Note: the PDK is modified. The flow below ran on IHP SG13G2 with a modified .lib file, in which the cells' delays, pin capacitances and power were randomly rescaled. The results are therefore not those of the original IHP SG13G2. The other PDK files (.lef, .gds, wire RC) are unchanged.

--- config.mk ---
export PLATFORM = ihp-sg13g2
export DESIGN_NAME = instr_sequencer_flat
export DESIGN_NICKNAME = d
export VERILOG_FILES = /design/src/rtl/instr_sequencer_if.sv /design/src/rtl/instr_sequencer.sv /design/src/flat_wrapper.sv
export SDC_FILE = /design/constraint.sdc
export NUM_CORES = 1
export LEC_CHECK = 0
export BUFFER_PORTS_ARGS = -buffer_cell sg13g2_buf_2
export CAP_MARGIN = 0
export CORE_UTILIZATION = 50
export CTS_BUF_LIST = sg13g2_buf_8
export DETAILED_ROUTE_END_ITERATION = 10
export LIB_FILES = /design/modified/sg13g2_stdcell_typ_1p20V_25C.lib
export PLACE_DENSITY_LB_ADDON = 0.12
export SLEW_MARGIN = 15
export SYNTH_ARGS = -nofsm -noshare
export SYNTH_HDL_FRONTEND = slang
export SYNTH_SLANG_ARGS = --single-unit
--- constraint.sdc ---
create_clock -name clk -period 3.1 [get_ports clk]
set_input_delay 0.465 -clock clk [delete_from_list [all_inputs] [get_ports clk]]
set_output_delay 0.465 -clock clk [all_outputs]
set_load 0.005 [all_outputs]
--- src/rtl/instr_sequencer_if.sv ---
// instr_sequencer_if: issue bus between the sequencer and the control unit / ALU stage.
// Signals:
//   opcode[2:0], a[7:0], b[7:0] : instruction fields driven by the sequencer
//   issue_valid                 : fields are valid (held stable until accepted)
//   issue_ready                 : downstream stage accepts the current instruction
//   save                        : one-cycle strobe, result register captures the ALU result
// Modports: master = sequencer side, slave = ALU / control-unit side.
interface instr_sequencer_if;
   logic [2:0] opcode;
   logic [7:0] a;
   logic [7:0] b;
   logic       issue_valid;
   logic       issue_ready;
   logic       save;
   modport master (output opcode, a, b, issue_valid, save, input issue_ready);
   modport slave  (input opcode, a, b, issue_valid, save, output issue_ready);
endinterface

--- src/rtl/instr_sequencer.sv ---
// instr_sequencer: writable program memory plus program counter that issues one instruction
// at a time to the ALU stage over a valid/ready handshake.
// Ports:
//   clk          : system clock
//   reset        : synchronous active-low reset (program memory is not cleared)
//   start_i      : begin execution at address 0 (honoured in IDLE/HALT only)
//   prog_we_i    : program memory write enable (accepted in IDLE/HALT only)
//   prog_addr_i  : program memory write address
//   prog_data_i  : instruction word, [19]=halt [18:16]=opcode [15:8]=a [7:0]=b
//   bus          : issue bus (opcode/a/b/issue_valid/save out, issue_ready in)
//   busy_o       : high in FETCH or ISSUE
//   done_o       : one-cycle pulse on entry to HALT (or on each wrap in loop mode)
//   pc_o         : current program counter
//   loop_count_o : wraps taken, saturating at 255 (only when SEQ_LOOP_EN is defined)
// Optional feature: define SEQ_LOOP_EN to wrap back to address 0 instead of halting.
module instr_sequencer #(
   parameter int DEPTH  = 16,
   parameter int ADDR_W = 4
) (
   input  logic                  clk,
   input  logic                  reset,
   input  logic                  start_i,
   input  logic                  prog_we_i,
   input  logic [ADDR_W-1:0]     prog_addr_i,
   input  logic [19:0]           prog_data_i,
   instr_sequencer_if.master     bus,
`ifdef SEQ_LOOP_EN
   output logic [7:0]            loop_count_o,
`endif
   output logic                  busy_o,
   output logic                  done_o,
   output logic [ADDR_W-1:0]     pc_o
);
   typedef enum logic [1:0] {IDLE, FETCH, ISSUE, HALT} state_t;
   localparam logic [ADDR_W-1:0] last_pc = ADDR_W'(DEPTH - 1);
   state_t            state_q, state_d;
   logic [ADDR_W-1:0] pc_q, pc_d;
   logic [2:0]        opcode_q, opcode_d;
   logic [7:0]        a_q, a_d, b_q, b_d;
   logic              save_q, save_d, done_q, done_d;
   logic [19:0]       mem [DEPTH];
   logic [19:0]       word;
   logic              prog_ok;
`ifdef SEQ_LOOP_EN
   logic [7:0]        loop_q, loop_d;
   logic              wrap;
`endif
   assign word    = mem[pc_q];
   assign prog_ok = (state_q == IDLE) || (state_q == HALT);
   // Memory has no reset so the program survives a reset pulse.
   always_ff @(posedge clk) begin
      if (prog_we_i && prog_ok)
         mem[prog_addr_i] <= prog_data_i;
   end
   always_comb begin
      state_d  = state_q;
      pc_d     = pc_q;
      opcode_d = opcode_q;
      a_d      = a_q;
      b_d      = b_q;
      save_d   = 1'b0;
      done_d   = 1'b0;
`ifdef SEQ_LOOP_EN
      wrap     = 1'b0;
`endif
      case (state_q)
         IDLE, HALT: begin
            if (start_i) begin
               state_d = FETCH;
               pc_d    = '0;
            end
         end
         FETCH: begin
            {opcode_d, a_d, b_d} = word[18:0];
            if (word[19]) begin
               done_d = 1'b1;
`ifdef SEQ_LOOP_EN
               wrap    = 1'b1;
               pc_d    = '0;
               state_d = FETCH;
`else
               state_d = HALT;
`endif
            end else begin
               state_d = ISSUE;
            end
         end
         ISSUE: begin
            if (bus.issue_ready) begin
               save_d = 1'b1;
               if (pc_q == last_pc) begin
                  done_d = 1'b1;
`ifdef SEQ_LOOP_EN
                  wrap    = 1'b1;
                  pc_d    = '0;
                  state_d = FETCH;
`else
                  state_d = HALT;
`endif
               end else begin
                  pc_d    = pc_q + 1'b1;
                  state_d = FETCH;
               end
            end
         end
         default: state_d = IDLE;
      endcase
`ifdef SEQ_LOOP_EN
      loop_d = (wrap && loop_q != 8'hFF) ? loop_q + 8'd1 : loop_q;
`endif
   end
   always_ff @(posedge clk) begin
      if (!reset) begin
         state_q  <= IDLE;
         pc_q     <= '0;
         opcode_q <= '0;
         a_q      <= '0;
         b_q      <= '0;
         save_q   <= 1'b0;
         done_q   <= 1'b0;
`ifdef SEQ_LOOP_EN
         loop_q   <= '0;
`endif
      end else begin
         state_q  <= state_d;
         pc_q     <= pc_d;
         opcode_q <= opcode_d;
         a_q      <= a_d;
         b_q      <= b_d;
         save_q   <= save_d;
         done_q   <= done_d;
`ifdef SEQ_LOOP_EN
         loop_q   <= loop_d;
`endif
      end
   end
   assign bus.opcode      = opcode_q;
   assign bus.a           = a_q;
   assign bus.b           = b_q;
   assign bus.issue_valid = (state_q == ISSUE);
   assign bus.save        = save_q;
   assign busy_o          = (state_q == FETCH) || (state_q == ISSUE);
   assign done_o          = done_q;
   assign pc_o            = pc_q;
`ifdef SEQ_LOOP_EN
   assign loop_count_o    = loop_q;
`endif
endmodule

--- src/flat_wrapper.sv ---
// flat-port wrapper written by rule: the top's interface ports become plain ports
module instr_sequencer_flat 
#(
   parameter int DEPTH  = 16,
   parameter int ADDR_W = 4
)
  (clk, reset, start_i, prog_we_i, prog_addr_i, prog_data_i, busy_o, done_o, pc_o, bus_opcode, bus_a, bus_b, bus_issue_valid, bus_save, bus_issue_ready);
  instr_sequencer_if bus_i ();
  input  logic clk;
  input  logic reset;
  input  logic start_i;
  input  logic prog_we_i;
  input  logic [ADDR_W-1:0] prog_addr_i;
  input  logic [19:0] prog_data_i;
  output logic busy_o;
  output logic done_o;
  output logic [ADDR_W-1:0] pc_o;
  output wire logic [$bits(bus_i.opcode)-1:0] bus_opcode;
  output wire logic [$bits(bus_i.a)-1:0] bus_a;
  output wire logic [$bits(bus_i.b)-1:0] bus_b;
  output wire logic [$bits(bus_i.issue_valid)-1:0] bus_issue_valid;
  output wire logic [$bits(bus_i.save)-1:0] bus_save;
  input wire logic [$bits(bus_i.issue_ready)-1:0] bus_issue_ready;
  assign bus_opcode = bus_i.opcode;
  assign bus_a = bus_i.a;
  assign bus_b = bus_i.b;
  assign bus_issue_valid = bus_i.issue_valid;
  assign bus_save = bus_i.save;
  assign bus_i.issue_ready = bus_issue_ready;
  instr_sequencer #(.DEPTH(DEPTH), .ADDR_W(ADDR_W)) u_core (.clk(clk), .reset(reset), .start_i(start_i), .prog_we_i(prog_we_i), .prog_addr_i(prog_addr_i), .prog_data_i(prog_data_i), .bus(bus_i), .busy_o(busy_o), .done_o(done_o), .pc_o(pc_o));
endmodule
--- ihp-sg13g2_excerpts/config.mk ---
# From ihp-sg13g2/config.mk (excerpt)
# A value set with ?= is a default, which the design's own settings replace.
export DONT_USE_CELLS += \
sg13g2_lgcp_1 \
sg13g2_sighold \
sg13g2_slgcp_1 \
sg13g2_dfrbp_2
export MIN_ROUTING_LAYER    ?= Metal2
export MAX_ROUTING_LAYER    ?= Metal5
--- ihp-sg13g2_excerpts/tech.lef ---
# From ihp-sg13g2/lef/sg13g2_tech.lef (excerpt)
LAYER Metal2
  TYPE ROUTING ;
  DIRECTION VERTICAL ;
  PITCH 0.48 ;
  WIDTH 0.20 ;
END Metal2
LAYER Metal3
  TYPE ROUTING ;
  DIRECTION HORIZONTAL ;
  PITCH 0.42 ;
  WIDTH 0.20 ;
END Metal3
LAYER Metal4
  TYPE ROUTING ;
  DIRECTION VERTICAL ;
  PITCH 0.48 ;
  WIDTH 0.20 ;
END Metal4
LAYER Metal5
  TYPE ROUTING ;
  DIRECTION HORIZONTAL ;
  PITCH 0.42 ;
  WIDTH 0.20 ;
END Metal5
# From ihp-sg13g2/lef/sg13g2_stdcell.lef (excerpt)
SITE CoreSite
  CLASS CORE ;
  SIZE 0.48 BY 3.78 ;
END CoreSite
--- ihp-sg13g2_excerpts/setRC.tcl ---
# From ihp-sg13g2/setRC.tcl (excerpt)
# Resistance in kohm and capacitance in pF, per um of wire. Final timing uses extracted values instead.
set_layer_rc -layer Metal2 -resistance 2.53519E-03 -capacitance 1.69121E-04
set_layer_rc -layer Metal3 -resistance 1.54329E-03 -capacitance 1.82832E-04
set_layer_rc -layer Metal4 -resistance 6.31424E-04 -capacitance 1.66454E-04
set_layer_rc -layer Metal5 -resistance 6.84051E-04 -capacitance 8.57431E-05
set_wire_rc -signal -resistance 2.07259E-03 -capacitance 1.73072E-04
set_wire_rc -clock -resistance 2.48603E-03 -capacitance 1.44812E-04
--- ihp-sg13g2_excerpts/modified/cells.lib ---
/* modified .lib: these are not the original PDK's values */
/* An excerpt, not the whole library; the values are the modified ones that the flow read. Cells:
   for some kinds of gate, the type with the most total area after synthesis of run 1. Some cells of
   the worst setup path after synthesis of run 1 are included. Some of that path's arcs have their
   delay table, with only the index points near the path's slews and loads. Of an arc's conditions,
   only those that set its delay on the path are kept. The other tables are samples, cut to their
   first index points. Everything else is left out. */
/* /design/modified/sg13g2_stdcell_typ_1p20V_25C.lib (modified) */
library (sg13g2_stdcell_typ_1p20V_25C) {
  delay_model : table_lookup;
  capacitive_load_unit (1,pf);
  leakage_power_unit : "1pW";
  time_unit : "1ns";
  voltage_unit : "1V";
  input_threshold_pct_fall : 50;
  input_threshold_pct_rise : 50;
  nom_voltage : 1.2;
  output_threshold_pct_fall : 50;
  output_threshold_pct_rise : 50;
  slew_lower_threshold_pct_fall : 20;
  slew_lower_threshold_pct_rise : 20;
  slew_upper_threshold_pct_fall : 80;
  slew_upper_threshold_pct_rise : 80;
  power_lut_template (POWER_7x7ds1) {
    variable_1 : input_transition_time;
    variable_2 : total_output_net_capacitance;
  }
  lu_table_template (TIMING_DELAY_7x7ds1) {
    variable_1 : input_net_transition;
    variable_2 : total_output_net_capacitance;
  }
  power_lut_template (passive_POWER_7x1ds1) {
    variable_1 : input_transition_time;
  }
  cell (sg13g2_a22oi_1) {
    area : 10.8486;
    cell_leakage_power : 162.472;
    pin (Y) {
      direction : "output";
      function : "!((A1*A2)+(B1*B2))";
      timing () {
        related_pin : "A1";
        timing_sense : negative_unate;
        timing_type : combinational;
        cell_rise (TIMING_DELAY_7x7ds1) {
          index_1 ("0.0186, 0.0966");
          index_2 ("0.001, 0.0234");
          values ( \
            "0.0519123, 0.178128", \
            "0.0787469, 0.210102" \
          );
        }
      }
    }
    pin (A1) {
      direction : "input";
      capacitance : 0.00251392;
      rise_capacitance : 0.00249526;
      fall_capacitance : 0.00253259;
    }
    pin (A2) {
      direction : "input";
      capacitance : 0.00250751;
      rise_capacitance : 0.00254912;
      fall_capacitance : 0.00246591;
    }
    pin (B1) {
      direction : "input";
      capacitance : 0.00246067;
      rise_capacitance : 0.00257179;
      fall_capacitance : 0.00234957;
    }
    pin (B2) {
      direction : "input";
      capacitance : 0.00244247;
      rise_capacitance : 0.00249382;
      fall_capacitance : 0.00239112;
    }
  }
  cell (sg13g2_buf_1) {
    area : 7.2576;
    cell_leakage_power : 79.4282;
    pin (X) {
      direction : "output";
      function : "A";
      timing () {
        related_pin : "A";
        timing_sense : positive_unate;
        timing_type : combinational;
        cell_fall (TIMING_DELAY_7x7ds1) {
          index_1 ("0.0186, 0.0966");
          index_2 ("0.0234, 0.039");
          values ( \
            "0.0766026, 0.10137", \
            "0.100917, 0.12573" \
          );
        }
      }
      internal_power () {
        related_pin : "A";
        rise_power (POWER_7x7ds1) {
          index_1 ("0.0186, 0.0966");
          index_2 ("0.001, 0.0234");
          values ( \
            "0.00645729, 0.00692059", \
            "0.00615065, 0.00653039" \
          );
        }
      }
    }
    pin (A) {
      direction : "input";
      capacitance : 0.00153911;
      rise_capacitance : 0.00155906;
      fall_capacitance : 0.00151915;
    }
  }
  cell (sg13g2_buf_2) {
    area : 9.072;
    pin (X) {
      direction : "output";
      function : "A";
      timing () {
        related_pin : "A";
        timing_sense : positive_unate;
        timing_type : combinational;
        cell_rise (TIMING_DELAY_7x7ds1) {
          index_1 ("0.0186, 0.0966");
          index_2 ("0.001, 0.0468");
          values ( \
            "0.0398085, 0.0896034", \
            "0.066391, 0.116953" \
          );
        }
      }
    }
    pin (A) {
      direction : "input";
      capacitance : 0.0017811;
      rise_capacitance : 0.00181084;
      fall_capacitance : 0.00175135;
    }
  }
  cell (sg13g2_dfrbpq_1) {
    area : 48.9888;
    cell_leakage_power : 387.992;
    pin (Q) {
      direction : "output";
      function : "IQ";
      timing () {
        related_pin : "CLK";
        timing_sense : non_unate;
        timing_type : rising_edge;
        cell_rise (TIMING_DELAY_7x7ds1) {
          index_1 ("0.0186, 0.0966");
          index_2 ("0.001, 0.0234, 0.039");
          values ( \
            "0.142244, 0.201616, 0.241034", \
            "0.176434, 0.236329, 0.275852" \
          );
        }
      }
    }
    pin (CLK) {
      direction : "input";
      capacitance : 0.00232653;
      rise_capacitance : 0.00249425;
      fall_capacitance : 0.00213085;
      internal_power () {
        rise_power (passive_POWER_7x1ds1) {
          index_1 ("0.0186, 0.0966");
          values ( \
            "0.0122619, 0.0118332" \
          );
        }
      }
    }
    pin (D) {
      direction : "input";
      capacitance : 0.00119248;
      rise_capacitance : 0.00118401;
      fall_capacitance : 0.00120096;
    }
    pin (RESET_B) {
      direction : "input";
      capacitance : 0.00427279;
      rise_capacitance : 0.00428114;
      fall_capacitance : 0.00426584;
    }
    ff (IQ,IQN) {
      clear : "RESET_B'";
      clocked_on : "CLK";
      next_state : "D";
    }
  }
  cell (sg13g2_inv_1) {
    area : 5.4432;
    cell_leakage_power : 68.0435;
    pin (Y) {
      direction : "output";
      function : "!(A)";
      timing () {
        related_pin : "A";
        timing_sense : negative_unate;
        timing_type : combinational;
        cell_rise (TIMING_DELAY_7x7ds1) {
          index_1 ("0.0186, 0.0966");
          index_2 ("0.001, 0.0234, 0.039");
          values ( \
            "0.0189195, 0.0781051, 0.117886", \
            "0.0366467, 0.117189, 0.158555" \
          );
        }
      }
    }
    pin (A) {
      direction : "input";
      capacitance : 0.0025807;
      rise_capacitance : 0.00262728;
      fall_capacitance : 0.00253414;
    }
  }
  cell (sg13g2_mux2_1) {
    area : 18.144;
    cell_leakage_power : 241.412;
    pin (X) {
      direction : "output";
      function : "(!S*A0)+(S*A1)";
      timing () {
        related_pin : "S";
        timing_sense : negative_unate;
        timing_type : combinational;
        when : "(A0 * !A1)";
        cell_fall (TIMING_DELAY_7x7ds1) {
          index_1 ("0.0186, 0.0966, 0.174");
          index_2 ("0.001, 0.0234, 0.039");
          values ( \
            "0.135835, 0.20059, 0.235995", \
            "0.168552, 0.233237, 0.268761", \
            "0.189401, 0.25397, 0.28964" \
          );
        }
      }
      internal_power () {
        related_pin : "S";
        rise_power (POWER_7x7ds1) {
          index_1 ("0.0186, 0.0966");
          index_2 ("0.001, 0.0234");
          values ( \
            "0.0129798, 0.013524", \
            "0.0128492, 0.0133658" \
          );
        }
      }
    }
    pin (A0) {
      direction : "input";
      capacitance : 0.00189077;
      rise_capacitance : 0.00191965;
      fall_capacitance : 0.00186189;
    }
    pin (A1) {
      direction : "input";
      capacitance : 0.00196153;
      rise_capacitance : 0.00199029;
      fall_capacitance : 0.00193278;
    }
    pin (S) {
      direction : "input";
      capacitance : 0.00343421;
      rise_capacitance : 0.00346568;
      fall_capacitance : 0.00340274;
    }
  }
  cell (sg13g2_nand4_1) {
    area : 10.8864;
    cell_leakage_power : 79.6675;
    pin (Y) {
      direction : "output";
      function : "!(A*B*C*D)";
      timing () {
        related_pin : "A";
        timing_sense : negative_unate;
        timing_type : combinational;
        cell_rise (TIMING_DELAY_7x7ds1) {
          index_1 ("0.0186, 0.0966, 0.174");
          index_2 ("0.001, 0.0234");
          values ( \
            "0.0286171, 0.09529", \
            "0.0551516, 0.140698", \
            "0.0683252, 0.176908" \
          );
        }
      }
    }
    pin (A) {
      direction : "input";
      capacitance : 0.00264135;
      rise_capacitance : 0.00267027;
      fall_capacitance : 0.00261241;
    }
    pin (B) {
      direction : "input";
      capacitance : 0.00276951;
      rise_capacitance : 0.00285842;
      fall_capacitance : 0.00268059;
    }
    pin (C) {
      direction : "input";
      capacitance : 0.00278674;
      rise_capacitance : 0.00288735;
      fall_capacitance : 0.00268614;
    }
    pin (D) {
      direction : "input";
      capacitance : 0.00275939;
      rise_capacitance : 0.00287157;
      fall_capacitance : 0.00264723;
    }
  }
  cell (sg13g2_nor2_1) {
    area : 7.2576;
    cell_leakage_power : 118.581;
    pin (Y) {
      direction : "output";
      function : "!(A+B)";
      timing () {
        related_pin : "A";
        timing_sense : negative_unate;
        timing_type : combinational;
        cell_rise (TIMING_DELAY_7x7ds1) {
          index_1 ("0.0186, 0.0966");
          index_2 ("0.001, 0.0234, 0.039");
          values ( \
            "0.0524349, 0.216146, 0.32837", \
            "0.0820133, 0.25505, 0.367651" \
          );
        }
      }
    }
    pin (A) {
      direction : "input";
      capacitance : 0.00288865;
      rise_capacitance : 0.00286157;
      fall_capacitance : 0.00291572;
    }
    pin (B) {
      direction : "input";
      capacitance : 0.00277311;
      rise_capacitance : 0.00284313;
      fall_capacitance : 0.00270307;
    }
  }
  cell (sg13g2_nor2b_1) {
    area : 9.072;
    pin (Y) {
      direction : "output";
      function : "!(A+!B_N)";
      timing () {
        related_pin : "B_N";
        timing_sense : positive_unate;
        timing_type : combinational;
        cell_rise (TIMING_DELAY_7x7ds1) {
          index_1 ("0.0186, 0.0966");
          index_2 ("0.001, 0.0234, 0.039");
          values ( \
            "0.0898633, 0.253999, 0.366242", \
            "0.131786, 0.296231, 0.40882" \
          );
        }
      }
    }
    pin (A) {
      direction : "input";
      capacitance : 0.00277731;
      rise_capacitance : 0.00284751;
      fall_capacitance : 0.0027071;
    }
    pin (B_N) {
      direction : "input";
      capacitance : 0.00215263;
      rise_capacitance : 0.00218132;
      fall_capacitance : 0.00212395;
    }
  }
  cell (sg13g2_o21ai_1) {
    area : 9.072;
    cell_leakage_power : 125.374;
    pin (Y) {
      direction : "output";
      function : "!((A1+A2)*B1)";
      timing () {
        related_pin : "A1";
        timing_sense : negative_unate;
        timing_type : combinational;
        cell_rise (TIMING_DELAY_7x7ds1) {
          index_1 ("0.0186, 0.0966");
          index_2 ("0.001, 0.0234");
          values ( \
            "0.0848887, 0.284006", \
            "0.121092, 0.325161" \
          );
        }
      }
    }
    pin (A1) {
      direction : "input";
      capacitance : 0.00259609;
      rise_capacitance : 0.00266742;
      fall_capacitance : 0.00252477;
    }
    pin (A2) {
      direction : "input";
      capacitance : 0.00257226;
      rise_capacitance : 0.00271621;
      fall_capacitance : 0.00242832;
    }
    pin (B1) {
      direction : "input";
      capacitance : 0.00247142;
      rise_capacitance : 0.00254071;
      fall_capacitance : 0.00240212;
    }
  }
  cell (sg13g2_or3_1) {
    area : 12.7008;
    cell_leakage_power : 168.254;
    pin (X) {
      direction : "output";
      function : "(A+B+C)";
      timing () {
        related_pin : "A";
        timing_sense : positive_unate;
        timing_type : combinational;
        cell_rise (TIMING_DELAY_7x7ds1) {
          index_1 ("0.0186, 0.0966");
          index_2 ("0.001, 0.0234, 0.039");
          values ( \
            "0.0542274, 0.111045, 0.147762", \
            "0.0885713, 0.145721, 0.182403" \
          );
        }
      }
    }
    pin (A) {
      direction : "input";
      capacitance : 0.0020235;
      rise_capacitance : 0.00203175;
      fall_capacitance : 0.00201525;
    }
    pin (B) {
      direction : "input";
      capacitance : 0.00197155;
      rise_capacitance : 0.00200022;
      fall_capacitance : 0.00194289;
    }
    pin (C) {
      direction : "input";
      capacitance : 0.0018744;
      rise_capacitance : 0.00194952;
      fall_capacitance : 0.00179929;
    }
  }
  cell (sg13g2_tiehi) {
    area : 7.2576;
    cell_leakage_power : 80.7119;
    pin (L_HI) {
      direction : "output";
      function : "1";
    }
  }
  cell (sg13g2_xnor2_1) {
    area : 14.5152;
    cell_leakage_power : 148.023;
    pin (Y) {
      direction : "output";
      function : "!(A^B)";
      timing () {
        related_pin : "A";
        timing_sense : non_unate;
        timing_type : combinational;
        cell_rise (TIMING_DELAY_7x7ds1) {
          index_1 ("0.0186, 0.0966");
          index_2 ("0.001, 0.0234, 0.039");
          values ( \
            "0.0489565, 0.167773, 0.248712", \
            "0.073744, 0.196725, 0.277991" \
          );
        }
      }
    }
    pin (A) {
      direction : "input";
      capacitance : 0.00505961;
      rise_capacitance : 0.00508948;
      fall_capacitance : 0.00502974;
    }
    pin (B) {
      direction : "input";
      capacitance : 0.00457948;
      rise_capacitance : 0.00459865;
      fall_capacitance : 0.00456031;
    }
  }
}
(results with the modified .lib)
# Yosys cells after proc, flatten, opt, wreduce, memory -nomap -nowiden
# Memory sizes are Yosys's and may differ from the RTL's. A register that Yosys moved wholly into a read port is not among the register bits.
# Cells that the tools add are included.
# classes
reduce_logical	9
add_sub_neg	1
eq_ne	7
n_mux	18
# op_table
operator	count
4-bit two-way mux	5
4-bit one-hot mux with 2 select lines	1
1-bit two-way mux	7
2-bit two-way mux	3
2-bit one-hot mux with 3 select lines	1
4-bit by 1-bit adder with 4-bit output (second input constant)	1
2-bit == test (second input constant)	2
4-bit == test (second input constant)	1
2-bit != test (second input constant)	2
2-bit AND reduction	2
4-bit AND reduction	1
2-bit by 1-bit == test with 1-bit output (second input constant)	1
2-bit zero test	1
1-bit logical OR	2
2-bit by 1-bit != test with 1-bit output (second input constant)	1
1-bit one-hot mux with 2 select lines	1
2-bit nonzero test	1
2-bit OR reduction	1
1-bit logical AND	1
# word_totals
in_bits	29
mem_bits_rw	320
output_inout_bits	27
mem_count	1
regBits	27
# mem_list
memory	words	word_bits	read_ports	rd_ports_with_merged_regs	wr	line	rtl
u_core.mem	16	20	1	1	1	instr_sequencer.sv:41	logic [19:0] mem [DEPTH];

# Longest topological paths before layout
# Gate-level depths: netlist of run 1.
# logic_depth
ltp_word	6
ltp_mapped	8

# Worst setup path after synthesis of run 1
# OpenSTA, ideal clock, no wires.
# synth_timing
path_kind	input-to-reg
startpoint	input port prog_addr_i[0]
endpoint	memory u_core.mem[4][0]
t_arrival_ns	1.036
path_buffers	2
path_slack_ns	1.954
cell_stages	5
setup_ns	0.110
path_cell_list	buf_1 nor2_1 nor2b_1 buf_2 mux2_1
# synth_lines
item	line	rtl
from (decl)	flat_wrapper.sv:13	input logic [ADDR_W-1:0] prog_addr_i;
to (decl)	instr_sequencer.sv:41	
# Straight into the memory's write port.

# Final worst setup path of run 1
# layout_timing
startpoint	register u_core.state_q[1]
endpoint	memory u_core.mem[3][17]
# layout_between
elab_chain_cells	5
elab_cells_between_ends	6
cone_classes	1 x eq/ne; 2 x mux; 3 x reduce/logical
# layout_lines
item	line	rtl
from (decl)	instr_sequencer.sv:36	state_t state_q, state_d;
from (signal assigned)	instr_sequencer.sv:125	state_q <= state_d;
2-bit == test or 2-bit zero test (tied branches)	instr_sequencer.sv:49	assign prog_ok = (state_q == IDLE) || (state_q == HALT);
1-bit logical OR (*)	instr_sequencer.sv:49	
1-bit logical AND (*)	instr_sequencer.sv:52	if (prog_we_i && prog_ok)
1-bit two-way mux (*)	instr_sequencer.sv:52	
1-bit two-way mux (implied by the code) (*)	instr_sequencer.sv:53	mem[prog_addr_i] <= prog_data_i;
# Mark *: on every way between the ends. The rest lies on a longest branch, timed or not.

# Cells and area after synthesis of run 1, for the excerpt's cell types
# synth_cell_usage
lib_cell	count	total_area_um2
dfrbpq_1	351	17195.1
mux2_1	321	5824.2
buf_1	72	522.5
buf_2	32	290.3
a22oi_1	20	217.0
inv_1	26	141.5
nor2_1	19	137.9
xnor2_1	3	43.5
nand4_1	3	32.7
o21ai_1	2	18.1
or3_1	1	12.7
nor2b_1	1	9.1
tiehi	1	7.3
other types (12)	137	4303.8
all cells	989	28755.7

# Slew, load and delay along the worst setup path after synthesis of run 1
# OpenSTA, ideal clock, no wires.
# synth_path_start
path_kind	input-to-reg
port_arrival_ns	0.4650
# synth_path_arcs
lib_cell	pins	edge_in_out	input_transition_ns	fanout	output_load_pF	arc_delay_ns
buf_1	A -> X	fall -> fall	0.0000	9	0.0286	0.0790
nor2_1	A -> Y	fall -> rise	0.0675	2	0.0050	0.1015
nor2b_1	B_N -> Y	rise -> rise	0.0856	2	0.0036	0.1451
buf_2	A -> X	rise -> rise	0.0642	10	0.0347	0.0922
mux2_1	S -> X	rise -> fall	0.0576	1	0.0012	0.1528
# synth_capture
t_arrival_ns	1.0357
required_time_ns	2.9895
path_slack_ns	1.9538

(results with the modified .lib)
==> results of run 1 <==
## cell type report
class | count | area share, %
Clock buffer | 58 | 4.140
Clock inverter | 5 | 0.08785
Inverter | 26 | 0.4283
Multi-Input combinational cell | 497 | 31.42
Sequential cell | 351 | 52.04
Tie cell | 351 | 7.709
Timing Repair Buffer | 176 | 4.179
## power breakdown
| group | switching (µW) | internal [µW] |
|---|---|---|
| clock | 968 | 1570 |
| sequential | 317 | 8510 |
| combinational | 330 | 1210 |
| total | 1610 | 11300 |
## sequential cells by signal, summed over array words and instances, names as in the netlist, named ones only
signal,cells
u_core.mem,320
u_core.bus.a,8
u_core.bus.b,8
u_core.pc_o,4
u_core.bus.opcode,3
u_core.state_q,2
u_core.bus.save,1
u_core.done_o,1
## per-stage QoR
| stage | total power, µW | cell area (µm²) | util [%] | hold slack, ns | worst slack (ns) |
|---|---|---|---|---|---|
| detailed placement | 10410 | 31650 | 55.48 | 0.2664 | 1.062 |
| global route | 13300 | 33040 | 57.93 | 0.2893 | 0.9456 |
| global placement | 10380 | 31650 | 55.48 | 0.2610 | 1.121 |
| finish | 12900 | 33040 | 57.93 | 0.2640 | 1.186 |
| CTS | 12950 | 33040 | 57.93 | 0.2722 | 1.121 |
| floorplan | 10070 | 31300 | - | 0.2567 | 1.954 |
## cell families after synthesis
family | count (synthesis)
other | 1
muxes | 421
AOI/OAI and AO/OA | 30
and+or+nand+nor | 43
buffers and inverters | 140
xor gates and xnor gates | 3
DFF | 351
## placed cells by master (no fill, tap or decap), drive strengths merged
master  synthesis  routed
nand2           5       5
or3             1       1
mux2          321     321
nor2b           1       1
a22oi          20      20
nand4           3       3
dfrbpq        351     351
a21oi           6       6
mux4          100     100
tiehi           1     351
buf           114     234
nor3            7       7
nand2b          3       3
nand3b          2       2
nor2           19      19
a21o            2       2
o21ai           2       2
nand3           2       2
xnor2           3       3
inv            26      31
## how the worst max path moves through the flow
| stage | to | slack, ns | depth (start not counted) |
|---|---|---|---|
| after floorplan | u_core.mem[4][0] | 1.95 | 5 |
| after global placement | u_core.mem[3][10] | 1.12 | 6 |
| after detailed placement | u_core.mem[14][12] | 1.06 | 5 |
| after CTS | u_core.mem[14][12] | 1.12 | 5 |
| after global routing | u_core.mem[14][12] | 0.95 | 5 |
| final | u_core.mem[3][17] | 1.19 | 6 |
## worst max-delay path, cell delays in order (launching register included)
cell	delay, ns
dfrbpq_1	0.22
xnor2_1	0.19
nand2_2	0.10
nor3_2	0.24
nand3_1	0.64
buf_1	0.25
mux2_1	0.17
## per-layer routing
| metal | up-vias | routed length (µm) |
|---|---|---|
| Metal1 | 4612 | - |
| Metal3 | 43 | 23080 |
| Metal2 | 3798 | 25170 |
| Metal5 | - | 6 |
| Metal4 | 2 | 274 |
==> impl_metrics.toml, run 1 <==
[routing]
ant_nets = 0
finalWirelength_um = 48530
drt-vias-per-instance = 5.775
via_count = 8455
drt_iter0_drc = 257
drt-wirelength-per-cell_um = 33.15
drc = 0
drt_first_pass_iters = 4

[global_routing]
grt_pass1_vias = 9537
grt.total_usage_pct = 8.419
use_metal4_pct = 0
grt_first_pass_wirelength_um = 73430
antenna_found_initial = 0
grt_max_degree = 9
grt-busiest-layer = "Metal2"
grt_overflow = 0
use_metal2_pct = 19.52
grtUsagemetal3_pct = 14.60

[place]
port_buffers = 55
hpwl_um = 35870
dp.cells = 1401
gp_congestion = 0.4762

[hold_path]
hold_path_class = "reg2reg"
holdPathStages = 2
hold_end = "u_core.bus.b[6]"
hp-start = "u_core.bus.b[6]"

[timing]
skew_ns = 0.004231
fmax_mhz = 522.5
tightest_slew_ns = 0.6822
final.min_clock_period_ns = 1.914
finalMaxSlewViolations = 0
hold_violations = 0
relSlewSlack_pct = 72.79
drv_fanout = 0
fin_crit_sh_pct = 61.74
fin_tns_setup_ns = 0
setup_viol = 0
rsz0062_at_grt = "no"

[run]
max_cap_violations = 0

[logic_synthesis]
synth-compound-area-share_pct = 1.095
synth_comb_area_leader = "multiplexers"
syn_area_mm2 = 0.02876
ys_top_cells_by_count = "dfrbpq_1 (351), mux2_1 (321), mux4_1 (100)"
muxShareOfSynthArea_pct = 33.50
synth_cells = 989
synth_top_area_share_pct = 59.80
synth_area_leaders = "dfrbpq_1 (60%), mux2_1 (20%), mux4_1 (13%), buf_1 (1.8%), buf_2 (1.0%)"
netlist-cell-type-count = 25
ys_ff_latch = 351
synthFlopType = "dfrbpq_1"
synth_simple_gate_area_share_pct = 1.350
yosys.area.top_type = "dfrbpq_1"
synth-xor-area-share_pct = 0.1514
yosysMostFrequentCell = "dfrbpq_1"
synth-seq-area-share_pct = 59.80
yosysWarningCount = 1
avgSynthCellArea_um2 = 29.08

[clocking]
clock_latency_ns = 0.18
cts_setup_buffers = 0
cts_resized = 0
cts.sinks = 351
ctsLongestPathBuffers = 3
cts_max_level = 3
cts_hold_repair.buffers = 0
cts_tree = "built"
clockRootBuffer = "buf_8"
cts_inserted_buffers = 54
clk_pin_slew_ns = 0.02

[layout]
syn_to_final_growth_pct = 14.91
nFillCells = 2754
multi_input_area_mm2 = 0.01038
seq_area_mm2 = 0.01720
drive_above_1_share_pct = 8.197
fin_cells = 1464
layout.nets = 1486
n_antenna_cell = 0

[power]
p_leak_uw = 2.171
power_density_mw_per_mm2 = 390.4
ir_drop_uv = 4324

[die]
rows = 63
dieArea_mm2 = 0.07553
core_area_mm2 = 0.05704
num_io_pins = 56
die_h_um = 274.8
die_w_um = 274.8
tapCellCount = 0
start_util_pct = 50.42

[critical_path]
cp.required_ns = 3.17
r2r-start = "u_core.state_q[1]"
cp_data_arrival_time_ns = 1.98
worstSetupPathType = "reg2reg"
cp_max_fo = 8
r2r.worst_path.cells = 6
startpoint = "u_core.state_q[1]"
r2r_slack_ns = 1.19
r2r-end = "u_core.mem[3][17]"
worst_setup_path_end_kind = "flip-flop"
startpoint_type = "flip-flop"

[run_status]
status = "complete, no violations"
(Power assumes the default switching activity.)
==> run 2: changes to the inputs <==
==> constraint.sdc (replaced) <==
create_clock -name clk -period 1.7 [get_ports clk]
set_input_delay 0.255 -clock clk [delete_from_list [all_inputs] [get_ports clk]]
set_output_delay 0.255 -clock clk [all_outputs]
set_load 0.005 [all_outputs]
(results with the modified .lib)
==> impl_metrics.toml, run 2 (synthesis gave the netlist of run 1 again) <==
[run_status]
status = "complete, no violations"

[clocking]
cts.sinks = 351
clockRootBuffer = "buf_8"
cts_max_level = 3
cts_setup_buffers = 0
cts_resized = 0
cts_inserted_buffers = 54
cts_hold_repair.buffers = 0
clock_latency_ns = 0.18
clk_pin_slew_ns = 0.02
cts_tree = "built"
ctsLongestPathBuffers = 3

[timing]
fin_crit_sh_pct = 84.31
skew_ns = 0.007463
finalMaxSlewViolations = 0
hold_violations = 0
drv_fanout = 0
setup_viol = 0
tightest_slew_ns = 0.2591
relSlewSlack_pct = 89.67
fmax_mhz = 697.7
final.min_clock_period_ns = 1.433
rsz0062_at_grt = "no"
setup_slack_ns = 0.2667
fin_tns_setup_ns = 0

[power]
p_clk_share_pct = 19.4
p_leak_uw = 2.146
pwr-share-comb_pct = 12.1
p_total_uw = 23520
p_int_uw = 20540
ir_drop_uv = 5588
p_switching_uw = 2975
power_density_mw_per_mm2 = 706.8
swShare_pct = 12.65
power.share.sequential_pct = 68.5

[layout]
syn_to_final_growth_pct = 15.73
final_cell_mix = "dfrbpq_1 (351), tiehi (351), mux2_1 (321)"
nFillCells = 2776
n_antenna_cell = 0
layout.nets = 1515
largest_reg_flops = 320
drive_above_1_share_pct = 9.371
fin_util_pct = 58.35
regMostFlops = "u_core.mem"

[die]
core_area_mm2 = 0.05704
die_w_um = 274.8
start_util_pct = 50.42
dieArea_mm2 = 0.07553
tapCellCount = 0
rows = 63
die_h_um = 274.8
num_io_pins = 56

[global_routing]
grt_overflow = 0
grt_max_degree = 9
grt_pass1_vias = 9765
grt_first_pass_wirelength_um = 74510
antenna_found_initial = 0
grt.total_usage_pct = 8.588

[hold_path]
hold_path_class = "in2reg"

[critical_path]
worst_setup_path_end_kind = "flip-flop"
startpoint_type = "flip-flop"
cp_max_fo = 8
cp_data_arrival_time_ns = 1.51
worstSetupPathType = "reg2reg"
cp.required_ns = 1.77

[routing]
drt-vias-per-instance = 5.823
drc = 0
drt-wirelength-per-cell_um = 33.25
via_count = 8700
ant_nets = 0
finalWirelength_um = 49680
drt_first_pass_iters = 4
drt_iter0_drc = 292

[place]
pre_cts_ws_ns = 0.1234
port_buffers = 55
gp_congestion = 0.4750
hpwl_um = 37100

[run]
max_cap_violations = 0
run 2: changes by cell type in the layout (fill, tap and decap cells not counted):
cell	before	now
inv_2	1	2
buf_1	119	128
buf_2	57	77
inv_1	30	31
buf_8	58	57
run 2: final timing paths:
| kind | from | to | slack [ns] | cells past startpoint |
|---|---|---|---|---|
| setup / recovery | u_core.state_q[1] | u_core.mem[1][18] | 0.27 | 8 |
| hold / removal | reset | u_core.bus.save | 0.24 | 3 |
| setup reg to reg | u_core.state_q[1] | u_core.mem[1][18] | 0.27 | 8 |
| hold reg to reg | u_core.pc_o[3] | flip-flop | 0.27 | 2 |
run 2: area by class of cell:
type	instances	area, µm²	share of cell area [%]
clock buffers	57	1344	4.040
clock inverters	7	41.73	0.1254
inverters	26	141.5	0.4253
multi-input cells	497	10380	31.20
flip-flops and latches	351	17200	51.67
tie cells	351	2547	7.655
repair buffers	205	1628	4.890
run 2: metal layers:
layer   routed length (µm)  track usage, %  vias up
Metal1                   -               -     4661
Metal2               25850           20.19     3987
Metal3               23380           14.68       52
Metal4                 451               0        0
Metal5                   0               0        -
run 2: critical path, cell delays in order (launching register included):
cell and delay [ns]:
dfrbpq_1 0.22, xnor2_1 0.11, buf_2 0.09, nand2_2 0.06, nor3_2 0.17, nand3b_1 0.21, buf_1 0.17, buf_1 0.14
mux2_1 0.16
run 2: power by group through the flow:
stage                     logic [µW]  registers [µW]  clock network [µW]
after floorplan                 2480           15900                   0
after global placement          2790           16200                   0
after detailed placement        2820           16200                   0
after CTS                       2850           16100                4620
after global routing            3060           16300                4920
final                           2850           16100                4570
run 2: stage by stage:
step | hold slack, ns | cell area [µm²] | instances
floorplan | 0.2567 | 31300 | 1339
global placement | 0.2710 | 31860 | 1426
detailed placement | 0.2739 | 31860 | 1426
CTS | 0.2160 | 33250 | 1490
global route | 0.2296 | 33280 | 1494
finish | 0.2431 | 33280 | 1494
==> run 3: changes to the inputs <==
==> constraint.sdc (replaced) <==
create_clock -name clk -period 1.26 [get_ports clk]
set_input_delay 0.189 -clock clk [delete_from_list [all_inputs] [get_ports clk]]
set_output_delay 0.189 -clock clk [all_outputs]
set_load 0.005 [all_outputs]
(results with the modified .lib)
==> impl_metrics.toml, run 3 (synthesis gave the netlist of run 1 again) <==
[clocking]
cts_hold_repair.buffers = 0
cts.sinks = 351
clockRootBuffer = "buf_8"
ctsLongestPathBuffers = 3
cts_tree = "built"
cts_max_level = 3
cts_inserted_buffers = 54
clk_pin_slew_ns = 0.02
clock_latency_ns = 0.18

[place]
port_buffers = 55
hpwl_um = 36780
dp.cells = 1445
gp_congestion = 0.4779

[routing]
drc = 0
drt_first_pass_iters = 4
drt_iter0_drc = 285
drt-wirelength-per-cell_um = 32.93
finalWirelength_um = 49820
via_count = 8699
drt-vias-per-instance = 5.750
ant_nets = 0

[critical_path]
crit_top_cell = "buf_2"
slowest_delay_ns = 0.17
r2r-end = "u_core.mem[11][14]"
slowest_stage = "or3_1"
cp_data_arrival_time_ns = 1.27
startpoint_type = "flip-flop"
r2r.worst_path.cells = 8
worstPathCellList = "xnor2_1 -> buf_2 -> nand2_2 -> or3_1 -> nor2_1 -> buf_2 -> buf_1 -> mux2_1"
r2r_slack_ns = 0.06
cp_max_fo = 5
cp_num_buf_inv = 3
cp.required_ns = 1.33
worstSetupPathType = "reg2reg"
r2r-start = "u_core.state_q[0]"
worst_setup_path_end_kind = "flip-flop"
critical-path-top-delay-family = "simple AND/OR/NAND/NOR gates"

[layout]
drive_above_1_share_pct = 11.57
syn_to_final_growth_pct = 16.66
n_antenna_cell = 0
final_cell_mix = "dfrbpq_1 (351), tiehi (351), mux2_1 (321)"
seq_area_mm2 = 0.01720
regMostFlops = "u_core.mem"
layout.nets = 1534
largest_reg_flops = 320
fin_cells = 1513
nFillCells = 2721
fin_util_pct = 58.81
multi_input_area_mm2 = 0.01039

[hold_path]
holdPathStages = 3
hold_end = "u_core.bus.save"
hp-start = "reset"
hold_path_class = "in2reg"

[timing]
finalMaxSlewViolations = 0
final.min_clock_period_ns = 1.196
fmax_mhz = 835.9
skew_ns = 0.005705
fin_hold_ws_ns = 0.1723
relSlewSlack_pct = 90.81
fin_crit_sh_pct = 94.95
drv_fanout = 0
setup_viol = 0
fin_tns_setup_ns = 0
hold_violations = 0
tightest_slew_ns = 0.2304

[die]
num_io_pins = 56
dieArea_mm2 = 0.07553
die_w_um = 274.8
tapCellCount = 0
start_util_pct = 50.42
rows = 63
die_h_um = 274.8
core_area_mm2 = 0.05704

[global_routing]
grt_max_degree = 9
antenna_found_initial = 0
grt_overflow = 0
grt.total_usage_pct = 8.561
grt_first_pass_wirelength_um = 74300
grt_pass1_vias = 9721

[run]
max_cap_violations = 0

[power]
power.share.sequential_pct = 68.2
p_total_uw = 31820
power_density_mw_per_mm2 = 948.4
ir_drop_uv = 13920
pwr-share-comb_pct = 12.1
swShare_pct = 12.65
p_int_uw = 27790
p_leak_uw = 2.139
p_clk_share_pct = 19.7
p_switching_uw = 4026

[run_status]
status = "complete, no violations"
run 3: changes by cell type in the layout (fill, tap and decap cells not counted):
| cell | delta |
|---|---|
| inv_1 | +1 |
| nor2_2 | +3 |
| nor2_1 | -3 |
| buf_4 | +8 |
| buf_2 | +25 |
| inv_2 | -2 |
| buf_8 | +1 |
| buf_1 | -14 |
run 3: cell type report:
type / count / share of cell area [%]
Tie cell: 351 / 7.594
Clock buffer: 58 / 4.078
Multi-Input combinational cell: 497 / 30.98
Timing Repair Buffer: 224 / 5.571
Sequential cell: 351 / 51.26
Clock inverter: 6 / 0.09736
Inverter: 26 / 0.4219
run 3: worst max path at each step:
stage	from	end	slack, ns	cells after the start
2_1_floorplan	flip-flop	u_core.bus.b[7]	0.16	7
3_3_place_gp	u_core.state_q[1]	u_core.mem[12][14]	-0.0009	7
3_5_place_dp	u_core.state_q[1]	u_core.mem[11][5]	-0.05	7
4_1_cts	flip-flop	u_core.bus.b[2]	0.03	5
5_1_grt	u_core.state_q[0]	u_core.mem[11][0]	-0.004	8
6_report	u_core.state_q[0]	u_core.mem[11][14]	0.06	8
run 3: metal layers:
metal	part of all wire [%]	vias to the layer above	track usage, %	wire length (µm)
Metal2	54	3957	20.51	26740
Metal3	46	32	14.32	22950
Metal4	0.27	0	0	133
Metal5	0	-	0	0
Metal1	-	4710	-	-
run 3: power groups by stage:
stage / combinational [µW] / clock [µW] / sequential (µW)
3_5_place_dp: 3820 / 0 / 21800
6_report: 3850 / 6260 / 21700
2_1_floorplan: 3340 / 0 / 21400
5_1_grt: 4140 / 6700 / 21900
3_3_place_gp: 3770 / 0 / 21800
4_1_cts: 3860 / 6310 / 21700
run 3: timing repair:
item                                    4_1_cts  5_1_grt
setup buffers                                 2        2
endpoints found under the setup margin       81      105
pin swaps                                     1        1
hold endpoints to repair                      0        0
gates resized for setup                       0       21
gates cloned                                  0        0
run 3: stage by stage:
| stage | area [µm²] | worst slack (ns) |
|---|---|---|
| 2_1_floorplan | 31300 | 0.1566 |
| 3_3_place_gp | 32040 | -0.0009238 |
| 3_5_place_dp | 32040 | -0.05319 |
| 4_1_cts | 33460 | 0.02789 |
| 5_1_grt | 33550 | -0.004312 |
| 6_report | 33550 | 0.06362 |
run 3: worst min-delay path, cell delays in order:
cell     delay, ns
buf_2         0.05
nand2_1       0.05
nor2_1        0.04
